--- config.mk ---
export PLATFORM = ihp-sg13g2
export DESIGN_NAME = serial_adder_4bit
export DESIGN_NICKNAME = d
export VERILOG_FILES = /design/src/rtl/serial_adder_4bit.sv
export SDC_FILE = /design/constraint.sdc
export NUM_CORES = 1
export LEC_CHECK = 0
export BUFFER_PORTS_ARGS = -buffer_cell sg13g2_buf_2
export CORE_AREA = 17 17 85 88
export DETAILED_ROUTE_END_ITERATION = 6
export DIE_AREA = 0 0 102 105
export GPL_TIMING_DRIVEN = 0
export PLACE_DENSITY_LB_ADDON = 0.1
export SETUP_SLACK_MARGIN = 0.1
export SYNTH_ARGS = -nofsm -noshare
export SYNTH_HDL_FRONTEND = slang
export SYNTH_SLANG_ARGS = --single-unit
export TNS_END_PERCENT = 5
--- constraint.sdc ---
create_clock -name clk -period 2.6 [get_ports clk]
set_input_delay 0.13 -clock clk [delete_from_list [all_inputs] [get_ports clk]]
set_output_delay 0.13 -clock clk [all_outputs]
set_load 0.01 [all_outputs]
--- src/rtl/serial_adder_4bit.sv ---
// serial_adder_4bit
//
// Bit-serial ripple adder. Computes {Cout, Sum} = A + B + Cin over WIDTH clocks, LSB first,
// using a single full-adder cell and a carry flop. A start/busy/done handshake lets it sit
// behind a register file or control FSM.
//
// Parameters
//   WIDTH  operand/result width in bits (legal 2..16)
//
// Ports
//   clk    in   rising-edge clock
//   rst_n  in   asynchronous active-low reset
//   start  in   request, sampled only while idle
//   A, B   in   operands, captured when start is accepted
//   Cin    in   carry-in, captured when start is accepted
//   busy   out  high while bits are being shifted through the adder cell
//   done   out  one-cycle pulse, Sum/Cout valid
//   Sum    out  result, held until the next operation completes
//   Cout   out  carry out of the MSB, held like Sum
//   Ovf    out  two's-complement overflow (only when SERIAL_ADD_OVF_EN is defined)
//
// Build option
//   SERIAL_ADD_OVF_EN  adds the Ovf output and its register.

module serial_adder_4bit #(
    parameter int unsigned WIDTH = 4
) (
    input  logic             clk,
    input  logic             rst_n,
    input  logic             start,
    input  logic [WIDTH-1:0] A,
    input  logic [WIDTH-1:0] B,
    input  logic             Cin,
    output logic             busy,
    output logic             done,
    output logic [WIDTH-1:0] Sum,
    output logic             Cout
`ifdef SERIAL_ADD_OVF_EN
    ,
    output logic             Ovf
`endif
);

    localparam int unsigned CW = $clog2(WIDTH);

    typedef enum logic [1:0] {
        StIdle,
        StShift,
        StDone
    } state_e;

    state_e r_state;
    state_e w_state_next;

    logic [WIDTH-1:0] r_a;
    logic [WIDTH-1:0] r_b;
    logic [WIDTH-1:0] r_res;
    logic             r_carry;
    logic [CW-1:0]    r_cnt;
    logic [WIDTH-1:0] r_sum;
    logic             r_cout;

    logic             w_sum_bit;
    logic             w_carry_next;
    logic             w_last;
    logic [WIDTH-1:0] w_res_next;

    // Single full-adder cell operating on the current LSBs.
    assign w_sum_bit    = r_a[0] ^ r_b[0] ^ r_carry;
    assign w_carry_next = (r_a[0] & r_b[0]) | (r_a[0] & r_carry) | (r_b[0] & r_carry);
    assign w_last       = (r_cnt == CW'(WIDTH - 1));
    // Sum bits enter at the MSB so after WIDTH shifts bit 0 has reached position 0.
    assign w_res_next   = {w_sum_bit, r_res[WIDTH-1:1]};

    // State register
    always_ff @(posedge clk or negedge rst_n) begin
        if (!rst_n) begin
            r_state <= StIdle;
        end else begin
            r_state <= w_state_next;
        end
    end

    // Next-state logic
    always_comb begin
        w_state_next = r_state;
        unique case (r_state)
            StIdle:  if (start) w_state_next = StShift;
            StShift: if (w_last) w_state_next = StDone;
            StDone:  w_state_next = StIdle;
            default: w_state_next = StIdle;
        endcase
    end

    // Output decode
    always_comb begin
        busy = 1'b0;
        done = 1'b0;
        unique case (r_state)
            StShift: busy = 1'b1;
            StDone:  done = 1'b1;
            default: begin
                busy = 1'b0;
                done = 1'b0;
            end
        endcase
    end

    // Datapath: operand shift registers, carry, bit counter and held result
    always_ff @(posedge clk or negedge rst_n) begin
        if (!rst_n) begin
            r_a     <= '0;
            r_b     <= '0;
            r_res   <= '0;
            r_carry <= 1'b0;
            r_cnt   <= '0;
            r_sum   <= '0;
            r_cout  <= 1'b0;
        end else if (r_state == StIdle) begin
            if (start) begin
                r_a     <= A;
                r_b     <= B;
                r_carry <= Cin;
                r_cnt   <= '0;
            end
        end else if (r_state == StShift) begin
            r_a     <= r_a >> 1;
            r_b     <= r_b >> 1;
            r_carry <= w_carry_next;
            r_res   <= w_res_next;
            r_cnt   <= r_cnt + CW'(1);
            if (w_last) begin
                r_sum  <= w_res_next;
                r_cout <= w_carry_next;
            end
        end
    end

`ifdef SERIAL_ADD_OVF_EN
    logic r_ovf;

    // On the last bit r_carry is the carry into the MSB.
    always_ff @(posedge clk or negedge rst_n) begin
        if (!rst_n) begin
            r_ovf <= 1'b0;
        end else if (r_state == StShift && w_last) begin
            r_ovf <= r_carry ^ w_carry_next;
        end
    end

    assign Ovf = r_ovf;
`endif

    assign Sum  = r_sum;
    assign Cout = r_cout;

endmodule

### Yosys cells after proc, flatten, opt, wreduce, memory -nomap -nowiden

Cells that the tools add are included.
W data, S select, Z words.

| operators by class | value |
|---|---|
| $add $sub $neg | 1 |
| equality and inequality tests | 5 |
| multiplexer cells | 17 |
| bitwise gates (word level) | 8 |
| reductions and logical operators | 6 |

Operator list:

| cell | number |
|---|---|
| $mux W4 | 6 |
| $mux W2 | 5 |
| $reduce_and A2 Y1 | 3 |
| $mux W1 | 5 |
| $eq A2 B2 Y1 const B | 2 |
| $ne A2 B2 Y1 const B | 2 |
| $pmux W2 S2 | 1 |
| $and A1 B1 Y1 | 3 |
| $reduce_and A3 Y1 | 1 |
| $add A2 B1 Y2 const B | 1 |
| $eq A2 B1 Y1 const B | 1 |
| $logic_not A2 Y1 | 1 |
| $or A1 B1 Y1 | 2 |
| $reduce_bool A2 Y1 | 1 |
| $xor A1 B1 Y1 | 2 |
| $not A1 Y1 | 1 |

| word-level totals | value |
|---|---|
| register bits | 22 |
| bits of input ports | 12 |
| output and inout bits | 7 |
| word-level logic and storage cells | 45 |

### Depth between registers and ports, before layout

Gate-level depths: netlist (run 1).

| logic depth | value |
|---|---|
| word-level depth | 5 |
| gate-level depth with buffers | 6 |
| mapped depth without buffers | 4 |

### Worst setup path before layout (run 1)

No wires, ideal clock.

| timing path | value |
|---|---|
| path kind | register to register |
| start | register r_state[1] |
| end | register r_sum[3], in the netlist Sum[3] |
| setup time | 0.122 ns |
| arrival | 0.807 ns |
| required time | 2.478 ns |
| slack | 1.671 ns |
| cell stages (with the launch flop) | 7 |
| path buffers | 2 |
| clock period less this slack | 0.929 ns |
| path through | dfrbpq_1 buf_8 nand2b_2 inv_4 and3_1 buf_8 mux2_1 |

| between the ends | value |
|---|---|
| word-level cells in the longest chain between the ends | 3 |
| elaborated cells between the ends (all ways) | 4 |
| those cells by class | eq/ne (1); bitwise (1); reduce/logical (2) |

Ends and longest elaborated chain:

| element | RTL line | source |
|---|---|---|
| start, declared | 52 | `state_e r_state;` |
| start signal, assigned | 78 | `r_state <= StIdle;` |
| start signal, assigned | 80 | `r_state <= w_state_next;` |
| $logic_not A2 Y1 | 119 | `end else if (r_state == StIdle) begin` |
| $not A1 Y1 (no line) | -- |  |
| $reduce_and A3 Y1 (no line) * | -- |  |
| end signal, assigned | 133 | `r_sum <= w_res_next;` |
| end, declared | 60 | `logic [WIDTH-1:0] r_sum;` |

Mark *: on every way between the ends. The rest lies on a longest branch, timed or not.
A chain may end at the register's enable or synchronous reset.

### Final worst setup path (run 1)

| timing path | value |
|---|---|
| start | register r_state[1] |
| end | register r_sum[2], in the netlist Sum[2] |

Same word-level chain as after synthesis.

==> results.yml, run 1 <==
yosys:
  yosysWarnings: 1
  ys_ff_latch: 21
  syn_area_per_cell_sq_um: 20.4
  synth-seq-area-share: 0.587
  synth_cell_types: 18
  synthCells: 86
  syn_area_sq_um: 1750
  syn-num-nets: 98
cts:
  cts_sinks: 21
  cts_buffers: 5
  cts_tree: "done"
  cts_max_path_buffers: 2
  root_buffer: "buf_2"
  cts-resized-gates: 0
  htreeDepth: 2
  insertion_delay_ns: 0.20
  clk_pin_slew_worst_paths_ns: 0.07
  holdBufCountCts: 0
  cts_setup_buffers: 0
sta:
  tightest_slew_ns: 0.304
  fmax_mhz: 754
  rsz0062_at_grt: "no"
  skew_ns: 0.0120
  setup_tns_ns: 0
  slew-limit-headroom: 0.879
  drv_fanout: 0
  drv_slew: 0
  fin_crit_sh: 0.510
  fin_hold_ws_ns: 0.127
  fin_crit_ns: 1.33
  setup_viol: 0
  hold_violations: 0
detailed_routing:
  vias: 715
  drt_iter0_markers: 35
  wl_per_cell_um: 24.3
  antenna_left: 0
  highest_layer: "Metal4"
  wl_metal2_um: 1530
  wl_um: 2910
  post_drt_via_cell_ratio: 5.96
  drcViolationCount: 0
  wl_metal4_um: 3
  wl_metal3_um: 1380
  dr.pass1.iters: 4
setup_path:
  cp.required_ns: 2.68
  critical_path.max_fanout: 8
  setup.worst_path.start_class: "flop"
  r2r_cells: 8
  crit_type: "reg2reg"
  crit-reg2reg-launch: "r_state[1]"
  critPathCapture: "Sum[2]"
  critPathCaptureType: "flop"
  reg2reg_to: "Sum[2]"
  rrSetupSlack_ns: 1.27
  startpoint: "r_state[1]"
  arrival_ns: 1.40
pwr:
  peakVddDrop_mv: 2.87
  internal_power_mw: 0.864
  seqPwrFrac: 0.609
  clockPowerShare: 0.098
  p_comb_frac: 0.294
  power.switching_mw: 0.288
  leakagePower_nw: 170
  p_per_area_nw_per_um2: 566
  p_sw_frac: 0.250
cells_and_area:
  final_cell_mix: "23 x buf_2, 21 x dfrbpq_1, 16 x o21ai_1"
  diodes: 0
  drive_above_1_share: 0.225
  multi_input_area_sq_um: 630
  final_common_cell: "buf_2"
  nets: 131
  area_growth_pct: 16.1
  seq_area_sq_um: 1030
  fill_cells: 289
flow_run:
  maxCapViolCount: 0
global_route:
  grt_max_degree: 9
  grt.total_usage: 0.0411
  antenna_found_initial: 0
  grt_pass1_wl_um: 4780
  grt_pass1_vias: 791
  grt_overflow: 0
status:
  status: "finished, final reports clean"
floorplanning:
  fp.dieH_um: 105
  initial_core_util: 0.381
  core_sq_um: 4600
  taps: 0
  ios: 19
  row_count: 18
  die_area_sq_um: 10700
  dieWidth_um: 102
placement:
  hpwl_um: 2200
  numPortBuffers: 18
  gp_congestion: 0.474
hold_path:
  hp-class: "in2reg"
-- logic make-up (layout without fill, tap and decap cells) --
family,after synthesis,after routing,synth area share
multiplexers,9,9,0.0932
AND/OR/NAND/NOR,16,16,0.0870
XOR/XNOR,2,2,0.0166
flip-flops,21,21,0.587
buffers and inverters,9,43,0.0538
AO/OA/AOI/OAI,29,29,0.162
-- cell usage after synthesis --
master / count / area (sq um)
dfrbpq_1: 21 / 1030
o21ai_1: 16 / 145
a22oi_1: 12 / 130
mux2_1: 9 / 163
inv_1: 4 / 21.8
nor2b_1: 4 / 36.3
and3_1: 3 / 38.1
nor2_1: 3 / 21.8
buf_1: 2 / 14.5
buf_8: 2 / 47.2
nand2_1: 2 / 14.5
xnor2_1: 2 / 29.0
a21oi_1: 1 / 9.07
inv_4: 1 / 10.9
nand2b_1: 1 / 9.07
nand2b_2: 1 / 14.5
nand3_1: 1 / 9.07
nor3_1: 1 / 9.07
-- how the worst min path moves through the flow --
stage | cells after the start | to | start
2_1_floorplan | 0 | Cout | rst_n
3_3_place_gp | 2 | r_a[1] | r_a[1]
3_5_place_dp | 2 | r_a[1] | r_a[1]
4_1_cts | 3 | r_b[0] | B[0]
5_1_grt | 3 | r_b[0] | B[0]
6_report | 3 | r_b[0] | B[0]
-- through the flow --
step	cells	utilization	worst slack, ns	total power, mW	area [sq um]
after global routing	120	0.442	1.18	1.22	2040
final	120	0.442	1.27	1.15	2040
after global placement	104	0.416	1.62	1.04	1920
after floorplan	86	-	1.67	0.942	1750
after CTS	120	0.442	1.26	1.17	2040
after detailed placement	112	0.429	1.29	1.06	1970
-- power groups by stage --
stage	logic, mW	registers, mW	clock network, mW
4_1_cts	0.345	0.704	0.117
5_1_grt	0.379	0.713	0.131
3_3_place_gp	0.330	0.708	0
2_1_floorplan	0.241	0.701	0
3_5_place_dp	0.343	0.713	0
6_report	0.339	0.701	0.112
-- state kept, by name (all words and copies together) (netlist names) --
signal and count:
Sum 4, r_cnt 2, r_a 4, r_b 4, Cout 1, r_state 2
r_res 3, r_carry 1
-- layer usage --
metal / track usage / up-vias
Metal5: 0 / -
Metal1: - / 393
Metal3: 0.0688 / 4
Metal4: 0 / 0
Metal2: 0.100 / 318
-- area by class of cell --
| cell class | instances | share of cell area |
|---|---|---|
| sequential | 21 | 0.505 |
| multi-input combinational | 56 | 0.309 |
| timing repair buffer | 26 | 0.109 |
| buffer | 4 | 0.0303 |
| clock buffer | 5 | 0.0223 |
| inverter | 5 | 0.0160 |
| clock inverter | 3 | 0.00802 |
-- critical path, cell delays in order (launching register included) --
cell,delay [ns]
dfrbpq_1,0.20
buf_8,0.08
buf_1,0.13
nand2b_2,0.17
inv_4,0.04
buf_1,0.17
and3_1,0.18
buf_8,0.09
mux2_1,0.15
Note: power is estimated with default switching activity, not from simulation.
==> inputs of run 2 (changes only) <==
--- a/config.mk
+++ b/config.mk
@@ -5,10 +5,11 @@
 export SDC_FILE = /design/constraint.sdc
 export NUM_CORES = 1
 export LEC_CHECK = 0
+export ABC_AREA = 1
 export BUFFER_PORTS_ARGS = -buffer_cell sg13g2_buf_2
-export CORE_AREA = 17 17 85 88
+export CORE_AREA = 17 17 84 87
 export DETAILED_ROUTE_END_ITERATION = 6
-export DIE_AREA = 0 0 102 105
+export DIE_AREA = 0 0 101 104
 export GPL_TIMING_DRIVEN = 0
 export PLACE_DENSITY_LB_ADDON = 0.1
 export SETUP_SLACK_MARGIN = 0.1
==> constraint.sdc (replaced) <==
create_clock -name clk -period 1.1 [get_ports clk]
set_input_delay 0.055 -clock clk [delete_from_list [all_inputs] [get_ports clk]]
set_output_delay 0.055 -clock clk [all_outputs]
set_load 0.01 [all_outputs]
==> results.yml, run 2 <==
cts:
  root_buffer: "buf_2"
  cts_sinks: 21
  htreeDepth: 2
  cts_max_path_buffers: 2
  cts_tree: "done"
  insertion_delay_ns: 0.20
  cts_buffers: 5
  clk_pin_slew_worst_paths_ns: 0.07
yosys:
  synth_common_cells: "21 x dfrbpq_1, 17 x nand2_1, 17 x o21ai_1"
  synthCells: 100
  synthMuxAreaShare: 0.0322
  synth_comb_area_leader: "simple AND/OR/NAND/NOR gates"
  yosysTopAreaCellShare: 0.608
  synth_cell_types: 14
  synth_top_area_cell: "dfrbpq_1"
  syn-num-nets: 112
  synthTopCellsByArea: "dfrbpq_1 61%, o21ai_1 9.1%, nand2_1 7.3%"
  synth-compound-area-share: 0.136
  yosysMostFrequentCell: "dfrbpq_1"
  synth_xor_area_frac: 0
  yosys.area_share.simple: 0.180
  synth-seq-area-share: 0.608
  ys_ff_latch: 21
  synthFlopType: "dfrbpq_1"
  syn_area_per_cell_sq_um: 16.9
  syn_area_sq_um: 1690
  yosysWarnings: 1
detailed_routing:
  wl_metal4_um: 13
  post_drt_via_cell_ratio: 5.45
  wl_metal3_um: 1320
  wl_metal2_um: 1590
  antenna_left: 0
  wl_um: 2930
  drt_iter0_markers: 48
  vias: 736
  drcViolationCount: 0
  dr.pass1.iters: 4
  wl_per_cell_um: 21.7
sta:
  fin_crit_ns: 0.928
  setup_tns_ns: 0
  setup_viol: 0
  skew_ns: 0.00357
  rsz0062_at_grt: "yes"
  slew-limit-headroom: 0.858
  drv_fanout: 0
  hold_violations: 0
  fmax_mhz: 1080
  tightest_slew_ns: 0.356
  drv_slew: 0
  fin_crit_sh: 0.843
hold_path:
  hp-class: "in2reg"
  holdPathStages: 3
placement:
  gp_congestion: 0.475
  hpwl_um: 2210
  numPortBuffers: 18
  place_area_sq_um: 1910
cells_and_area:
  diodes: 0
  drive_above_1_share: 0.237
  fill_cells: 300
  multi_input_area_sq_um: 590
  nets: 146
  final_cell_mix: "26 x buf_2, 20 x dfrbpq_1, 17 x o21ai_1, 17 x nand2_1, 13 x nor2_1"
  seq_area_sq_um: 1030
  area_growth_pct: 18.5
  finalInstanceArea_sq_um: 2010
  final_common_cell: "buf_2"
setup_path:
  cpMostUsedCell: "nor2_1"
  worstPathCellList: "inv_1 -> o21ai_1 -> buf_1 -> buf_2 -> nor2_1 -> nor2_1 -> nor3_1"
  crit_slowest_cell: "dfrbpq_1"
  cp_slowest_stage_delay_ns: 0.24
  cp.depth: 7
  critPathBufInv: 3
  critPathCaptureType: "flop"
  cp.required_ns: 1.18
  arrival_ns: 1.00
  crit_type: "reg2reg"
  r2r_cells: 7
  worst_path_dominant_cell_family: "buffers and inverters"
  setup.worst_path.start_class: "flop"
  critical_path.max_fanout: 8
pwr:
  clockPowerShare: 0.095
  p_sw_frac: 0.287
  seqPwrFrac: 0.596
  power.switching_mw: 0.806
  p_per_area_nw_per_um2: 1400
  p_comb_frac: 0.309
  internal_power_mw: 2.00
  leakagePower_nw: 164
  peakVddDrop_mv: 9.15
global_route:
  grt_max_degree: 9
  grt_overflow: 0
  grt.total_usage: 0.0434
  grt_pass1_vias: 787
  antenna_found_initial: 0
  grt_pass1_wl_um: 4670
status:
  status: "finished, final reports clean"
floorplanning:
  die_area_sq_um: 10500
  core_sq_um: 4540
  taps: 0
  fp.dieH_um: 104
  row_count: 18
  initial_core_util: 0.373
  ios: 19
  dieWidth_um: 101
flow_run:
  maxCapViolCount: 0
run 2: cell count changes in the layout (fill, tap and decap cells not counted), sizes merged, moves of 2 or more:
cell,delta
dlygate4sd3,+2
mux2,-6
inv,+5
and3,-3
buf,-3
a22oi,-12
nor2b,-4
a21oi,+6
nor2,+13
nand2,+15
nand3,+3
nand2b,-2
xnor2,-2
run 2: power groups by stage:
stage	clock network [mW]	registers (mW)	logic, mW
2_1_floorplan	0	1.68	0.562
4_1_cts	0.279	1.67	0.870
3_3_place_gp	0	1.68	0.812
3_5_place_dp	0	1.69	0.856
6_report	0.267	1.67	0.868
5_1_grt	0.309	1.70	0.987
run 2: logic make-up after synthesis:
group,after synthesis
compound gates,25
buf+inv,12
flops,21
mux,3
simple gates,39
run 2: worst reg2reg max path, stage by stage (launching register included):
cell and delay, ns:
dfrbpq_1 0.24, inv_1 0.07, o21ai_1 0.06, buf_1 0.10, buf_2 0.13, nor2_1 0.09
nor2_1 0.05, nor3_1 0.07
run 2: area by class of cell:
| type | count | share of cell area |
|---|---|---|
| plain buffers | 2 | 0.00814 |
| clock buffers | 5 | 0.0226 |
| clock inverters | 3 | 0.00814 |
| inverters | 10 | 0.0289 |
| multi-input cells | 67 | 0.294 |
| flip-flops and latches | 21 | 0.514 |
| repair buffers | 27 | 0.125 |
run 2: through the flow:
stage               power, mW  hold WS [ns]  cells  setup WS (ns)   util
global placement         2.50         0.224    118          0.157  0.409
floorplan                2.24         0.152    100          0.282      -
global route             2.99        0.0429    135         0.0868  0.442
CTS                      2.82       0.00463    133          0.115  0.434
detailed placement       2.55         0.228    125          0.116  0.420
finish                   2.81        0.0573    135          0.172  0.442
run 2: per-layer routing:
metal	global-route usage	part of all wire
Metal5	0	0
Metal2	0.107	0.54
Metal4	0	0.0044
Metal3	0.0721	0.45
run 2: final timing paths:
kind	startpoint	end	slack, ns
worst max-delay path	r_state[1]	r_cnt[1]	0.17
worst min-delay path	A[2]	r_a[2]	0.06
worst max register to register	r_state[1]	r_cnt[1]	0.17
worst min register to register	r_b[1]	r_b[1]	0.30
max in group asynchronous	rst_n	r_state[1]	0.65
min in group asynchronous	rst_n	r_carry	0.16
run 2: timing repair:
action                                  4_1_cts  5_1_grt
endpoints found under the hold margin         0        2
hold buffers                                  0        2
endpoints found under the setup margin        1       12
resized for setup                             1        2
setup buffers                                 0        0
==> inputs of run 3 (changes only) <==
==> constraint.sdc (replaced) <==
create_clock -name clk -period 0.9 [get_ports clk]
set_input_delay 0.045 -clock clk [delete_from_list [all_inputs] [get_ports clk]]
set_output_delay 0.045 -clock clk [all_outputs]
set_load 0.01 [all_outputs]
==> results.yml, run 3 (synthesis results as in run 2) <==
detailed_routing:
  post_drt_via_cell_ratio: 5.35
  wl_metal4_um: 34
  wl_metal2_um: 1620
  antenna_left: 0
  wl_per_cell_um: 20.7
  dr.pass1.iters: 4
  vias: 776
  wl_um: 3000
  wl_metal3_um: 1350
  drcViolationCount: 0
  drt_iter0_markers: 51
floorplanning:
  dieWidth_um: 101
  die_area_sq_um: 10500
  taps: 0
  fp.dieH_um: 104
  initial_core_util: 0.373
  ios: 19
  core_sq_um: 4540
  row_count: 18
cells_and_area:
  fill_cells: 283
  drive_above_1_share: 0.283
  nets: 156
  stdcell_count: 145
  final_cell_mix: "24 x buf_2, 19 x dfrbpq_1, 17 x o21ai_1"
  fin_util: 0.489
  area_growth_pct: 31.2
  diodes: 0
  final_common_cell: "buf_2"
pwr:
  peakVddDrop_mv: 15.6
  p_per_area_nw_per_um2: 1740
  power_mw: 3.87
  leakagePower_nw: 156
setup_path:
  critPathCaptureType: "flop"
  crit-reg2reg-launch: "r_state[0]"
  arrival_ns: 0.92
  setup.worst_path.start_class: "flop"
  critical_path.max_fanout: 7
  cp.required_ns: 0.98
  crit_type: "reg2reg"
  startpoint: "r_state[0]"
global_route:
  antenna_found_initial: 0
  grt_overflow: 0
  grt.total_usage: 0.0436
  grt_pass1_vias: 822
  grt_max_degree: 9
  grt_pass1_wl_um: 4900
sta:
  tightest_slew_ns: 0.226
  fin_crit_sh: 0.933
  fmax_mhz: 1190
  slew-limit-headroom: 0.910
  hold_violations: 0
  skew_ns: 0.00825
  setup_tns_ns: 0
  setup_ws_ns: 0.0606
  drv_fanout: 0
  rsz0062_at_grt: "yes"
  fin_crit_ns: 0.839
  drv_slew: 0
  setup_viol: 0
hold_path:
  hp-class: "in2reg"
  worstHoldStart: "B[2]"
cts:
  insertion_delay_ns: 0.20
  cts_tree: "done"
  htreeDepth: 2
  clk_pin_slew_worst_paths_ns: 0.07
  root_buffer: "buf_2"
  cts_sinks: 21
  cts_buffers: 5
  cts_max_path_buffers: 2
flow_run:
  maxCapViolCount: 0
placement:
  dp.cells: 125
  dp_slack_ns: -0.0631
  gp_congestion: 0.471
  hpwl_um: 2220
  numPortBuffers: 18
status:
  status: "finished, final reports clean"
==> run 3: cell count changes in the layout (fill, tap and decap cells not counted), sizes merged <==
cell / previous run / this run
buf: 32 / 42
==> run 3: layout make-up <==
type,count,area (sq um),area share
multi-input cells,67,610,0.275
plain buffers,2,32.7,0.0147
inverters,10,61.7,0.0278
clock inverters,3,16.3,0.00735
repair buffers,37,423,0.190
clock buffers,5,45.4,0.0204
flip-flops and latches,21,1030,0.465
==> run 3: path summary, 6_finish.rpt <==
| check | cells after the start | to | slack [ns] |
|---|---|---|---|
| worst max-delay path | 6 | Cout | 0.06 |
| worst min-delay path | 3 | r_b[2] | 0.05 |
| worst max register to register | 6 | Cout | 0.06 |
| worst min register to register | 2 | r_a[2] | 0.30 |
| max in group asynchronous | 3 | Cout | 0.45 |
| min in group asynchronous | 2 | r_carry | 0.15 |
==> run 3: metal layers <==
metal,global-route usage,vias to the layer above,part of all wire
Metal1,-,433,-
Metal2,0.110,334,0.54
Metal3,0.0701,9,0.45
Metal4,0,0,0.011
Metal5,0,-,0
==> run 3: repair_timing <==
item | in CTS | in global routing
hold buffers | 0 | 2
hold endpoints to repair | 0 | 2
pin swaps | 2 | 10
setup buffers | 5 | 5
setup endpoints to repair | 18 | 20
resized for setup | 9 | 11
==> run 3: through the flow <==
| stage | hold slack, ns | cell area, sq um |
|---|---|---|
| finish | 0.0466 | 2220 |
| global placement | 0.214 | 1860 |
| CTS | 0.000795 | 2060 |
| floorplan | 0.142 | 1690 |
| detailed placement | 0.218 | 1910 |
| global route | 0.0376 | 2220 |
==> run 3: worst max-delay path, cell delays in order, from the launching register on <==
cell	delay [ns]
dfrbpq_2	0.22
inv_4	0.03
nor2_2	0.09
inv_2	0.06
nor2_2	0.07
buf_8	0.09
mux2_1	0.15
==> run 3: power breakdown <==
part	total [mW]	switching (mW)	internal [mW]
Clock	0.322	0.201	0.121
Sequential	2.05	0.160	1.89
Combinational	1.50	0.715	0.787
Total	3.87	1.08	2.80
